<file path="src/rtl/gray_conv_arbiter.sv">
// Round-robin shared Gray-to-binary converter with a valid/ready result port.
// Optional per-requester step checker enabled by defining GRAY_STEP_CHECK_EN.
module gray_conv_arbiter #(
    parameter int NREQ = 4,
    parameter int W    = 4,
    parameter int IDW  = 2
) (
    input  logic                clk,
    input  logic                rst_n,
    input  logic [NREQ-1:0]     req_valid,
    input  logic [NREQ*W-1:0]   req_gray,
    output logic [NREQ-1:0]     req_ready,
    output logic                out_valid,
    input  logic                out_ready,
    output logic [W-1:0]        out_bin,
    output logic [IDW-1:0]      out_id,
    output logic                busy,
    output logic                step_err
);

    localparam logic [1:0] ST_IDLE = 2'd0;
    localparam logic [1:0] ST_CONV = 2'd1;
    localparam logic [1:0] ST_OUT  = 2'd2;

    localparam logic [IDW-1:0] LAST_ID = IDW'(NREQ - 1);

    function automatic logic [W-1:0] gray2bin(input logic [W-1:0] g);
        logic [W-1:0] b;
        b[W-1] = g[W-1];
        for (int i = W - 2; i >= 0; i--) begin
            b[i] = b[i+1] ^ g[i];
        end
        return b;
    endfunction

    logic [1:0]     r_state;
    logic [IDW-1:0] r_ptr;
    logic [W-1:0]   r_gray_q;
    logic [IDW-1:0] r_id_q;
    logic           r_out_valid;
    logic [W-1:0]   r_out_bin;
    logic [IDW-1:0] r_out_id;

    logic           w_any;
    logic [IDW-1:0] w_winner;
    logic [IDW-1:0] w_next_ptr;
    logic [W-1:0]   w_bin;

    // Rotating priority search starting at the round-robin pointer.
    always_comb begin
        w_any    = 1'b0;
        w_winner = '0;
        for (int k = 0; k < NREQ; k++) begin
            logic w_hit;
            w_hit    = req_valid[(int'(r_ptr) + k) % NREQ] & ~w_any;
            w_winner = w_hit ? IDW'((int'(r_ptr) + k) % NREQ) : w_winner;
            w_any    = w_any | w_hit;
        end
    end

    assign w_next_ptr = (w_winner == LAST_ID) ? '0 : (w_winner + IDW'(1));
    assign w_bin      = gray2bin(r_gray_q);

    // One-hot grant, only in IDLE and never while reset is asserted.
    always_comb begin
        req_ready = '0;
        if (rst_n && (r_state == ST_IDLE) && w_any) begin
            req_ready[w_winner] = 1'b1;
        end else begin
            req_ready = '0;
        end
    end

    // Arbitration / conversion / output-hold state machine.
    always_ff @(posedge clk or negedge rst_n) begin
        if (!rst_n) begin
            r_state     <= ST_IDLE;
            r_ptr       <= '0;
            r_gray_q    <= '0;
            r_id_q      <= '0;
            r_out_valid <= 1'b0;
            r_out_bin   <= '0;
            r_out_id    <= '0;
        end else begin
            case (r_state)
                ST_IDLE: begin
                    if (w_any) begin
                        r_gray_q <= req_gray[int'(w_winner)*W +: W];
                        r_id_q   <= w_winner;
                        r_ptr    <= w_next_ptr;
                        r_state  <= ST_CONV;
                    end
                end
                ST_CONV: begin
                    r_out_bin   <= w_bin;
                    r_out_id    <= r_id_q;
                    r_out_valid <= 1'b1;
                    r_state     <= ST_OUT;
                end
                ST_OUT: begin
                    if (out_ready) begin
                        r_out_valid <= 1'b0;
                        r_state     <= ST_IDLE;
                    end
                end
                default: begin
                    r_out_valid <= 1'b0;
                    r_state     <= ST_IDLE;
                end
            endcase
        end
    end

`ifdef GRAY_STEP_CHECK_EN
    logic [W-1:0]    r_last_bin [NREQ];
    logic [NREQ-1:0] r_seen;
    logic            r_step_err;

    // Track the previous result per requester; a +1 step (with wrap) is legal.
    always_ff @(posedge clk or negedge rst_n) begin
        if (!rst_n) begin
            for (int i = 0; i < NREQ; i++) begin
                r_last_bin[i] <= '0;
            end
            r_seen     <= '0;
            r_step_err <= 1'b0;
        end else if (r_state == ST_CONV) begin
            r_step_err         <= r_seen[r_id_q] & (w_bin != (r_last_bin[r_id_q] + W'(1)));
            r_last_bin[r_id_q] <= w_bin;
            r_seen[r_id_q]     <= 1'b1;
        end
    end

    assign step_err = r_step_err;
`else
    assign step_err = 1'b0;
`endif

    assign out_valid = r_out_valid;
    assign out_bin   = r_out_bin;
    assign out_id    = r_out_id;
    assign busy      = (r_state != ST_IDLE);

endmodule

</file>
<file path="config.mk">
export PLATFORM = ihp-sg13g2
export DESIGN_NAME = gray_conv_arbiter
export DESIGN_NICKNAME = d
export VERILOG_FILES = /design/src/rtl/gray_conv_arbiter.sv
export SDC_FILE = /design/constraint.sdc
export NUM_CORES = 1
export LEC_CHECK = 0
export BUFFER_PORTS_ARGS = -buffer_cell sg13g2_buf_2
export CAP_MARGIN = 20
export CORE_AREA = 20 20 83 86
export CTS_CLUSTER_SIZE = 6
export DETAILED_ROUTE_END_ITERATION = 16
export DIE_AREA = 0 0 103 106
export PLACE_DENSITY = 0.8
export SETUP_SLACK_MARGIN = 0.05
export SLEW_MARGIN = 25
export SYNTH_ARGS = -nofsm -noshare
export SYNTH_HDL_FRONTEND = slang
export SYNTH_SLANG_ARGS = --single-unit
</file>
<file path="constraint.sdc">
create_clock -name clk -period 1.2 [get_ports clk]
set_input_delay 0.18 -clock clk [delete_from_list [all_inputs] [get_ports clk]]
set_output_delay 0.18 -clock clk [all_outputs]
set_load 0.01 [all_outputs]
</file>
Word level (Yosys, flattened, before mapping)
Cells that the tools add are included.
- output and inout port bits: 13
- register bits: 17
- logic and storage cells: 74
- input port bits: 23
- order comparisons: 6
- bitwise gates (word level): 16
- shift-type cells: 1
- equal/unequal tests: 5
- reductions and logical operators: 11
- add/sub/neg operators: 4
- multiplexer cells: 24
- operators by type and width (cell ; number):
    16-bit by 5-bit indexed part select with 4-bit output ; 1
    2-bit 2-to-1 mux ; 7
    3-bit by 4-bit < comparator with 1-bit output (second input constant) ; 3
    1-bit 2-to-1 mux ; 9
    1-bit binary-select mux with 2-bit select ; 4
    2-bit by 3-bit < comparator with 1-bit output (second input constant) ; 2
    2-bit one-hot mux with 3 select lines ; 1
    2-bit AND reduction ; 3
    2-bit OR reduction ; 3
    2-bit by 1-bit adder with 2-bit output (second input constant) ; 2
    2-bit adder (second input constant) ; 2
    2-bit equality test (second input constant) ; 2
    4-bit 2-to-1 mux ; 1
    2-bit inequality test (second input constant) ; 2
    1-bit inverter ; 4
    1-bit bitwise AND ; 3
    1-bit bitwise AND (first input constant) ; 3
    1-bit logical AND ; 3
    1-bit bitwise OR ; 3
    1-bit one-hot mux with 3 select lines ; 1
    1-bit bitwise XOR ; 3
    1-bit demux with 2-bit select ; 1
    2-bit by 1-bit equality test with 1-bit output (second input constant) ; 1
    2-bit by 1-bit >= comparator with 1-bit output (second input constant) ; 1
    other kinds (2) ; 2

Depth between registers and ports, before layout
Gate-level depths: netlist of run 1.
- depth after elaboration: 19
- mapped depth: 8
- depth with buffers taken out: 6

Least setup slack after synthesis of run 1
OpenSTA, ideal clock, no wires.
- path type: flip-flop to output port
- from: register r_ptr[1]
- to: output req_ready[0]
- arrival: 865 ps
- stages on the path, launching flop included: 8
- required time: 1020 ps
- slack: 155 ps
- cells stage by stage: dfrbpq_1 > nand2_2 > a21o_1 > buf_4 > nand3b_1 > buf_4 > buf_8 > and4_1
- word-level cells in the longest chain between the ends: 17
- ends and longest elaborated chain (element ; RTL line ; source):
    start, declared ; 37 ; logic [IDW-1:0] r_ptr;
    start signal, assigned ; 90 ; r_ptr <= w_next_ptr;
    2-bit by 1-bit adder with 2-bit output ; 55, 56 ;
    1-bit binary-select mux with 2-bit select ; 55 ; w_hit = req_valid[(int'(r_ptr) + k) % NREQ] & ~w_any;
    1-bit 2-to-1 mux (implied by the code) (2 in series) ; 55 ;
    1-bit bitwise AND ; 55 ;
    1-bit bitwise OR ; 57 ; w_any = w_any | w_hit;
    1-bit inverter ; 55 ;
    1-bit bitwise AND ; 55 ;
    1-bit bitwise OR ; 57 ;
    1-bit inverter ; 55 ;
    1-bit bitwise AND ; 55 ;
    2-bit 2-to-1 mux ; 56 ; w_winner = w_hit ? IDW'((int'(r_ptr) + k) % NREQ) : w_winner;
    2-bit by 3-bit < comparator with 1-bit output (implied by the code) or 2-bit by 1-bit >= comparator with 1-bit output (tied branches) ; 68 ; req_ready[w_winner] = 1'b1;
    1-bit logical AND (implied by the code) ; 68 ;
    1-bit 2-to-1 mux (implied by the code) ; 68 ;
    1-bit demux with 2-bit select ; 68 ;
    4-bit 2-to-1 mux * ; 67 ; if (rst_n && (r_state == ST_IDLE) && w_any) begin
    end, declared ; 12 ; output logic [NREQ-1:0] req_ready,
Mark *: on every way between the ends. The rest lies on a longest branch, timed or not. The select of a mux whose other input is x is not followed.

Worst setup path in the final report of run 1
- from: register r_ptr[1]
- to: output req_ready[3]
The elaborated chain is that of the path after synthesis.

==> summary.md, run 1 <==
| Metric | Value |
|---|---|
| Status | `finished with violations` |
| Failing checks | `negative setup slack` |
| # port buffers | `34` |
| Inst Count DP | `138` |
| CTS Buf Count | `5` |
| Largest fanout on the critical path | `4` |
| Yosys Warn Count | `1` |
| Chip height | `approximately 110 µm` |
| Net Count, Synth | `~130` |
| CP most frequent cell | `buf_2` |
| Hpwl dp | `between 2000 and 3000 µm` |
| Clock buffer depth | `2` |
| Peak supply drop | `roughly 0.011 V` |
| Unrepaired setup endpoints after global routing | `true` |
| Clk Latency, worst-skew pair | `roughly 180 ps` |
| Setup violators final | `5` |
| Wire length per cell | `24.05 µm` |
| Max Fclk | `791.3 MHz` |
| Initial core utilization | `a little under half` |
| Most common cell in the synthesized netlist | `dfrbpq_1` |
| Routability congestion estimate from global placement | `0.6030` |
| Worst r2r src | `r_ptr[1]` |
| Non-filler cells, final | `159` |
| Layout cell share with drive strength beyond 1 | `a little under two fifths` |
| CTS Sinks | `17` |
| Antenna-violating nets left | `0` |
| Synth-to-Final Area Change | `32.52%` |
| Register-to-Register Path Depth | `9` |
| Pin count of the biggest net entering global routing | `9` |
| Rel. slew slack | `between 90% and 100%` |
| IO Pins | `36` |
| Cts hold-fix bufs | `0` |
| Clock transition at path regs | `50 ps` |
| Area contributors post-synth | `dfrbpq_1 (49%), a221oi_1 (5.1%), a22oi_1 (4.4%)` |
| Pwr dens | `roughly 1100 nW/µm²` |
| Routed WL | `about 3800 µm` |
| Syn Inst Count | `102` |
| Post-synth top area share | `approximately half` |
| TritonRoute pass-1 iters | `4` |
| DRC viols | `0` |
| Worst setup margin | `-63.80 ps` |
| Crit. End Element | `primary output` |
| Core Region | `~3800 µm²` |
| Slowest stage cell, crit path | `dfrbpq_2` |
| Vias | `around 940` |
| Top_reg_cell synth | `dfrbpq_1` |
| Clock root buffer | `buf_2` |
| Post-Place Cell Area | `approximately 2000 µm²` |
| Tcrit/Tclk final | `105.3%` |
| Syn Std Cell Area | `approximately 1700 µm²` |
| Mean area per synthesized cell | `roughly 17 µm²` |
| #FFs+latches synth | `17` |
| Worst R2R Setup Slack | `-20 ps` |
| Area occupied by multi-input gates | `approximately 800 µm²` |
| Max cap viols | `0` |
| CTS tree | `done` |
| Final Hold Viols | `0` |
| TAP cells | `0` |
| GR Util All Layers | `under 10%` |
| Number of diodes | `0` |
| Max-fanout violation count | `0` |
| Final Cell Area | `roughly 2300 µm²` |
| CP cell instances | `buf_2 > nand2b_1 > nand3_1 > nand3b_1 > buf_2 > nor3_2 > buf_2` |
| Vias in the first global route | `955` |
| Cell taking the most area after synthesis | `dfrbpq_1` |
| Worst slew pin tran | `between 150 and 200 ps` |
| Drt initial violations | `42` |
| Hold WS | `approximately 200 ps` |
| Register Area | `about 840 µm²` |
| RR Endpoint | `r_gray_q[3]` |
| Worst min-delay path class | `primary input to register` |
| Cell leakage power | `110.1 nW` |
| Filler cells | `206` |
| CP startpoint kind | `register` |
| Die ar. | `about 11000 µm²` |
| Global-route wire length before repair | `5896 µm` |
| CP Data Required Time | `1020 ps` |
| Layout Skew | `roughly 3.2 ps` |
| Post-synthesis sequential area ratio | `a little under 50%` |
| NumNets Final | `roughly 180` |
| Crit Path Class | `register to primary output` |
| Crit path to | `req_ready[3]` |
| H-tree Lvls | `2` |
| Tmin final | `1264 ps` |
| Critical path arrival | `~1100 ps` |
| Commonest cells in the netlist | `dfrbpq_1 (17), nor2_1 (9), and2_1 (8), nand2_1 (8)` |
| Via/cell ratio | `5.925` |
| Grt total ovfl | `0` |
| Worst stage delay on the critical path | `approximately 210 ps` |
| Std cell rows | `16` |
| Final Power | `approximately 2.5 mW` |
| Max Slew Vio Count | `0` |
| Setup crit start | `r_ptr[1]` |
| Initial antenna violation count | `0` |
| Yosys cell types | `26` |
| Die width | `between 100 and 150 µm` |
| Core Util, Final | `about three fifths` |
-- worst max-delay path: cells and delay by family (launching register included) --
| family | cells | cell delay [ps] |
|---|---|---|
| buffers and inverters | 3 | 320 |
| AND/OR/NAND/NOR | 4 | 380 |
| flip-flops | 1 | 210 |
-- cell families after synthesis --
| family | Yosys count | synth area share, % |
|---|---|---|
| AOI/OAI and AO/OA | 25 | 16.57 |
| xor gates and xnor gates | 4 | 3.401 |
| buffers and inverters | 11 | 6.377 |
| DFF | 17 | 48.79 |
| muxes | 3 | 3.189 |
| other | 1 | 0.4251 |
| and+or+nand+nor | 41 | 21.26 |
-- cell type report --
| type | instances | share of cell area, % |
|---|---|---|
| clock buffers | 5 | 2.005 |
| clock inverters | 3 | 0.7217 |
| inverters | 5 | 1.443 |
| multi-input cells | 73 | 34.72 |
| flip-flops and latches | 17 | 37.13 |
| tie cells | 1 | 0.3208 |
| repair buffers | 55 | 23.66 |
-- what timing repair did --
item                                    CTS  global route
setup buffers                            10             5
endpoints found under the setup margin    4             8
gates resized for setup                   9            12
pin swaps                                 6            10
-- through the flow --
step | TNS [ps] | worst slack, ps
final | -235.7 | -63.80
after global routing | -678.0 | -143.3
after CTS | -30.99 | -11.64
after detailed placement | 0 | 66.61
after global placement | 0 | 120.5
after floorplan | 0 | 155.4
-- power breakdown --
part / total [mW] / internal (mW) / switching [mW]
Combinational: 1.02 / 0.514 / 0.509
Clock: 0.212 / 0.0901 / 0.122
Sequential: 1.28 / 1.17 / 0.109
Total: 2.52 / 1.78 / 0.740
-- placed cells by master (no fill, tap or decap), types with 2 or more instances in the layout --
cell type,n
inv_1,7
a221oi_1,6
or2_1,3
dfrbpq_2,4
and2_1,8
xnor2_1,4
buf_1,12
nand2_1,8
dfrbpq_1,13
a22oi_1,7
mux2_1,3
a21o_1,3
and4_1,2
nor3_2,2
buf_8,4
o21ai_1,7
nor2_2,2
nand2b_1,3
buf_2,44
nor2_1,7
-- worst min-delay path by stage --
stage	from	endpoint	cells after the start
finish	out_ready	r_state[1]	4
CTS	out_ready	r_state[1]	4
global route	out_ready	out_valid	4
floorplan	rst_n	out_bin[0]	0
detailed placement	out_bin[3]	out_bin[3]	2
global placement	out_bin[0]	out_bin[0]	2
-- metal layers --
metal | wire (µm) | GRT usage, % | vias to the layer above
Metal2 | 1860 | 12.09 | 438
Metal4 | 117 | 0.1839 | 0
Metal3 | 1846 | 8.196 | 24
Metal1 | - | - | 480
Metal5 | 0 | 0 | -
-- flip-flops by register name (all words and copies together), names as in the netlist --
register / flops
r_id_q: 2
r_gray_q: 4
out_valid: 1
out_id: 2
r_state: 2
r_ptr: 2
out_bin: 4
No activity file was read; power rests on OpenSTA's default activity.
==> run 2: changes to the inputs <==
ABC_AREA = 1   (was unset)
CORE_AREA = unset   (was 20 20 83 86)
CORE_MARGIN = 20   (was unset)
CORE_UTILIZATION = 53   (was unset)
DIE_AREA = unset   (was 0 0 103 106)
PLACE_DENSITY = 0.9   (was 0.8)
==> run 2 against run 1 <==
Effect of this change: via count grew 51%; register-to-register slack lost 330 ps; final area grew 29%; the flow still finishes with violations (negative setup slack); clock-buffer cell count is the same.
==> summary.md, run 2 <==
| Metric | Value |
|---|---|
| Status | `finished with violations` |
| Failing checks | `negative setup slack` |
| Clock buffer depth | `2 (unchanged)` |
| Layout Skew | `5.932 ps (+2.710 ps)` |
| H-tree Lvls | `2 (unchanged)` |
| Clock transition at path regs | `60 ps (about the same)` |
| Syn Inst Count | `158 (+55%)` |
| Routability congestion estimate from global placement | `0.6184 (+2.6%)` |
| Die width | `102.3 µm (-0.73%)` |
| Most common cell in the synthesized netlist | `nand2_1` |
| # port buffers | `34 (unchanged)` |
| Unrepaired setup endpoints after global routing | `true` |
| Tmin final | `1546 ps (+282.4 ps)` |
| Pin count of the biggest net entering global routing | `9 (unchanged)` |
| Metal2 wire length | `2753 µm (+48%)` |
| Net Count, Synth | `181 (+45%)` |
| DRC viols | `0 (unchanged)` |
| Drt initial violations | `75 (+79%)` |
| Largest fanout on the critical path | `7 (+3)` |
| Mean area per synthesized cell | `13.00 µm² (-22%)` |
| CP startpoint kind | `register` |
| Yosys cell types | `25 (-3.8%)` |
| Rel. slew slack | `86.75% (-5.3 points)` |
| Commonest non-fill, non-tap cell in the layout | `buf_2` |
| Critical path arrival | `1610 ps (+530 ps)` |
| GR Util All Layers | `6.904% (+1.9 points)` |
| Initial antenna violation count | `0 (unchanged)` |
| CTS tree | `done` |
| Crit. End Element | `register` |
| Worst slew pin tran | `332.2 ps (+132.6 ps)` |
| Non-filler cells, final | `242 (+52%)` |
| Tcrit/Tclk final | `128.8% (+24 points)` |
| Commonest cells after routing, fill and taps aside | `buf_2 (49), buf_1 (32), nand2_1 (21), nand2_2 (19), nand3_1 (19)` |
| Worst min-delay path class | `primary input to asynchronous set/reset pin` |
| Die ar. | `10460 µm² (-4.2%)` |
| Syn Std Cell Area | `2054 µm² (+20%)` |
| Hpwl dp | `3858 µm (+35%)` |
| Final Cell Area | `2912 µm² (+29%)` |
| Final Hold Viols | `0 (unchanged)` |
| Core Util, Final | `82.95% (+23 points)` |
| CTS Sinks | `17 (unchanged)` |
| Wire length per cell | `23.17 µm (-3.7%)` |
| TAP cells | `0 (unchanged)` |
| Cell taking the most area after synthesis | `dfrbpq_1` |
| Chip height | `102.3 µm (-3.5%)` |
| Area contributors post-synth | `dfrbpq_1 (41%), nand2_1 (13%), nor2_1 (8.8%)` |
| NumNets Final | `264 (+46%)` |
| Post-synth top area share | `40.55% (-8.2 points)` |
| Routed WL | `5607 µm (+47%)` |
| Synth-to-Final Area Change | `41.78%` |
| Post-synthesis sequential area ratio | `40.55% (-8.2 points)` |
| Layout cell share with drive strength beyond 1 | `40.08% (+2.3 points)` |
| Post-Place Cell Area | `2567 µm² (+29%)` |
| #FFs+latches synth | `17 (unchanged)` |
| Initial core utilization | `58.50% (+13 points)` |
| Vias | `1423 (+51%)` |
| Clk Latency, worst-skew pair | `180 ps (about the same)` |
| Grt total ovfl | `0 (unchanged)` |
| Max Slew Vio Count | `0 (unchanged)` |
| Antenna-violating nets left | `0 (unchanged)` |
| Global-route wire length before repair | `8236 µm (+40%)` |
| Via/cell ratio | `5.880 (-0.75%)` |
| Std cell rows | `15 (-1)` |
| Top_reg_cell synth | `dfrbpq_1` |
| Pre-CTS setup slack | `-204.6 ps (-271.2 ps)` |
| Commonest cells in the netlist | `nand2_1 (38), nor2_1 (25), nand3_1 (19)` |
| Clock root buffer | `buf_2` |
| IO Pins | `36 (unchanged)` |
| Setup violators final | `12 (+7)` |
| Max cap viols | `0 (unchanged)` |
| Wire length on Metal4 | `505 µm (+330%)` |
| Vias in the first global route | `1328 (+39%)` |
| Max Fclk | `646.8 MHz (-18%)` |
| Inst Count DP | `220 (+59%)` |
| Max-fanout violation count | `0 (unchanged)` |
| Crit Path Class | `register to register` |
| Number of diodes | `0 (unchanged)` |
| Core Region | `3511 µm² (-7.0%)` |
| CTS Buf Count | `5 (unchanged)` |
| Metal3 WL | `2348 µm (+27%)` |
| Yosys Warn Count | `1 (unchanged)` |
| CP Data Required Time | `1260 ps (+240 ps)` |
| TritonRoute pass-1 iters | `4 (unchanged)` |
| Worst setup margin | `-346.2 ps (-282.4 ps)` |
run 2: changes by cell type in the layout (fill, tap and decap cells not counted), sizes merged, moves of 6 or more:
cell | previous run | this run
nand2 | 9 | 40
buf | 60 | 86
nand3 | 1 | 19
nor2 | 9 | 27
a21oi | 2 | 12
inv | 8 | 17
and2 | 8 | 0
a221oi | 6 | 0
a22oi | 7 | 1
run 2: kinds of logic after synthesis:
kind of cell,Yosys count,synth area share [%]
xor+xnor,5,3.534
other cells,1,0.3534
simple gates,96,37.63
flops,17,40.55
buf+inv,19,7.509
mux,3,2.650
compound gates,17,7.772
run 2: final cells by class:
class	count	area (µm²)
multi-input combinational	121	1190
fill	129	598.8
clock inverter	3	16.33
tie	1	7.258
inverter	14	87.09
timing repair buffer	81	731.2
sequential	17	834.6
clock buffer	5	45.36
run 2: path summary, 6_finish.rpt:
check                      cells after the start  startpoint     endpoint  slack [ps]
max                                           16    r_ptr[0]  r_gray_q[3]        -350
min in group clk                               3   out_ready   r_state[1]         220
min                                            1       rst_n   out_bin[0]         220
max reg2reg                                   16    r_ptr[0]  r_gray_q[3]        -350
max in group asynchronous                      2       rst_n    r_id_q[0]         670
min reg2reg                                    2   r_id_q[0]    r_id_q[0]         300
run 2: what timing repair did:
action | in CTS | in global routing
hold buffers | 0 | 0
pin swaps | 19 | 14
setup buffers | 13 | 5
endpoints found under the setup margin | 13 | 13
gates resized for setup | 28 | 20
run 2: per-stage QoR:
stage | hold slack (ps) | TNS, ps
after floorplan | 269.4 | 0
after CTS | 213.7 | -2290
after global placement | 284.6 | -651.6
after global routing | 213.6 | -4132
final | 221.8 | -2847
after detailed placement | 288.7 | -1357
run 2: critical path, stage by stage (launching register included):
cell and delay (ps):
dfrbpq_2 250, buf_8 110, nor2_2 40, nor2_2 70, nor2_2 50, nor2_2 70, buf_1 90, nand2_2 60
nand2_2 40, nand2_2 40, nand2_2 60, buf_1 110, buf_4 120, nand3_1 120, nand2_1 80, nor2b_1 50
a21oi_1 60
run 2: routing by layer:
metal | share of wire (%) | up-vias | track usage (%)
Metal1 | - | 685 | -
Metal2 | 49 | 645 | 17.99
Metal3 | 42 | 93 | 10.60
Metal4 | 9.0 | 0 | 0
Metal5 | 0 | - | 0
Power of run 2 is not shown: default switching activity piles up to over one toggle a cycle in this logic, so the estimate is an artifact.
==> run 3: changes to the inputs <==
SETUP_SLACK_MARGIN = 0.5   (was 0.05)
SKIP_CTS_REPAIR_TIMING = 1   (was unset)
==> run 3 against run 2 <==
Effect of this change: the run still ends with negative setup slack unresolved; final area rose by 3.0%; wire length increased by 0.59%; non-clock buffer count is 1 higher; via count is 1.2% lower; fmax shrank 0.41%; sequential share of layout area down 0.65 points; register-to-register slack improved by 50 ps; hold slack got worse by 2.8 ps.
==> summary.md, run 3 (synthesized netlist as in run 2, its figures left out) <==
| Metric | Value |
|---|---|
| Tmin final | `1553 ps (+6.397 ps)` |
| CTS Sinks | `17 (unchanged)` |
| Initial antenna violation count | `0 (unchanged)` |
| Clock root buffer | `buf_2` |
| TAP cells | `0 (unchanged)` |
| CP startpoint kind | `register` |
| Commonest cells after routing, fill and taps aside | `buf_2 (44), buf_1 (36), nand2_2 (21), nand2_1 (19), nand3_1 (19)` |
| GR Util All Layers | `5.909% (-0.99 points)` |
| Grt total ovfl | `0 (unchanged)` |
| Routed WL | `5640 µm (+0.59%)` |
| CP Data Required Time | `1020 ps (-240 ps)` |
| Hpwl dp | `3691 µm (-4.3%)` |
| Status | `finished with violations` |
| Setup violators final | `12 (unchanged)` |
| Vias in the first global route | `1210 (-8.9%)` |
| Layout cell share with drive strength beyond 1 | `40.74% (+0.66 points)` |
| Clock buffer depth | `2 (unchanged)` |
| Antenna-violating nets left | `0 (unchanged)` |
| NumNets Final | `265 (+0.38%)` |
| Rel. slew slack | `91.60% (+4.8 points)` |
| Number of diodes | `0 (unchanged)` |
| Via/cell ratio | `5.786 (-1.6%)` |
| DRC viols | `0 (unchanged)` |
| # port buffers | `34 (unchanged)` |
| Std cell rows | `15 (unchanged)` |
| Max cap viols | `0 (unchanged)` |
| Die width | `102.3 µm (unchanged)` |
| Critical path arrival | `1370 ps (-240 ps)` |
| Layout Skew | `3.189 ps (-2.743 ps)` |
| Worst slew pin tran | `210.6 ps (-121.6 ps)` |
| CTS tree | `done` |
| Tcrit/Tclk final | `129.4% (+0.53 points)` |
| Final Hold Viols | `0 (unchanged)` |
| Worst min-delay path class | `primary input to asynchronous set/reset pin` |
| Crit Path Class | `register to primary output` |
| Max Fclk | `644.1 MHz (-0.41%)` |
| Vias | `1406 (-1.2%)` |
| Commonest non-fill, non-tap cell in the layout | `buf_2` |
| H-tree Lvls | `2 (unchanged)` |
| Pre-CTS setup slack | `-120.4 ps (+84.24 ps)` |
| Routability congestion estimate from global placement | `0.6120 (-1.0%)` |
| Chip height | `102.3 µm (unchanged)` |
| TritonRoute pass-1 iters | `4 (unchanged)` |
| Worst R2R Setup Slack | `-300 ps (+50 ps)` |
| Die ar. | `10460 µm² (unchanged)` |
| Drt initial violations | `144 (+92%)` |
| Worst setup margin | `-352.6 ps (-6.397 ps)` |
| Pin count of the biggest net entering global routing | `9 (unchanged)` |
| Unrepaired setup endpoints after global routing | `true` |
| Max Slew Vio Count | `0 (unchanged)` |
| Largest fanout on the critical path | `5 (-2)` |
| Wire length per cell | `23.21 µm (+0.17%)` |
| Crit. End Element | `primary output` |
| Synth-to-Final Area Change | `46.02%` |
| Initial core utilization | `58.50% (unchanged)` |
| Max-fanout violation count | `0 (unchanged)` |
| Clock transition at path regs | `60 ps (about the same)` |
| Core Region | `3511 µm² (unchanged)` |
| Failing checks | `negative setup slack` |
| CTS Buf Count | `5 (unchanged)` |
| Global-route wire length before repair | `7041 µm (-15%)` |
| Clk Latency, worst-skew pair | `180 ps (about the same)` |
| IO Pins | `36 (unchanged)` |
## run 3: cell types whose count changed in the layout (fill, tap and decap cells not counted), sizes merged
cell,delta
buf,+1
## run 3: critical path: stages (launching register included)
cell	delay, ps
dfrbpq_2	250
xnor2_1	210
nor2_2	110
o21ai_1	120
nand3_1	140
buf_8	110
nor2_2	70
inv_2	40
nor2_2	50
buf_2	90
## run 3: cell type report
class	instances	area, µm²
Tie cell	1	7.258
Inverter	14	90.72
Clock inverter	3	16.33
Clock buffer	5	45.36
Sequential cell	17	840.1
Multi-Input combinational cell	121	1198
Fill cell	114	511.7
Timing Repair Buffer	82	802.0
## run 3: through the flow
stage | setup TNS (ps) | area [µm²] | hold slack (ps) | util [%] | instances
after CTS | -1807 | 2613 | 208.2 | 74.42 | 221
after global placement | -383.5 | 2551 | 284.4 | 72.66 | 213
after detailed placement | -761.5 | 2551 | 293.5 | 72.66 | 213
after global routing | -4090 | 2999 | 207.3 | 85.43 | 243
after floorplan | 0 | 2096 | 269.4 | - | 158
final | -2916 | 2999 | 219.0 | 85.43 | 243
## run 3: metal layers
layer / wire, µm / GRT usage, % / vias up / part of all wire, %
Metal2: 2998 / 14.95 / 651 / 53
Metal3: 2322 / 9.405 / 69 / 41
Metal5: 0 / 0 / - / 0
Metal1: - / - / 686 / -
Metal4: 319 / 0 / 0 / 5.7
## run 3: worst paths after layout
| kind | startpoint | to | cells past startpoint |
|---|---|---|---|
| setup / recovery | r_ptr[0] | req_ready[0] | 9 |
| hold / removal | rst_n | out_id[0] | 1 |
| setup reg to reg | r_ptr[0] | r_gray_q[3] | 12 |
| hold reg to reg | out_bin[1] | out_bin[1] | 2 |
| max in group asynchronous | rst_n | r_ptr[1] | 2 |
| min in group clk | out_ready | r_state[1] | 3 |
Power of run 3 is left out for the same reason.
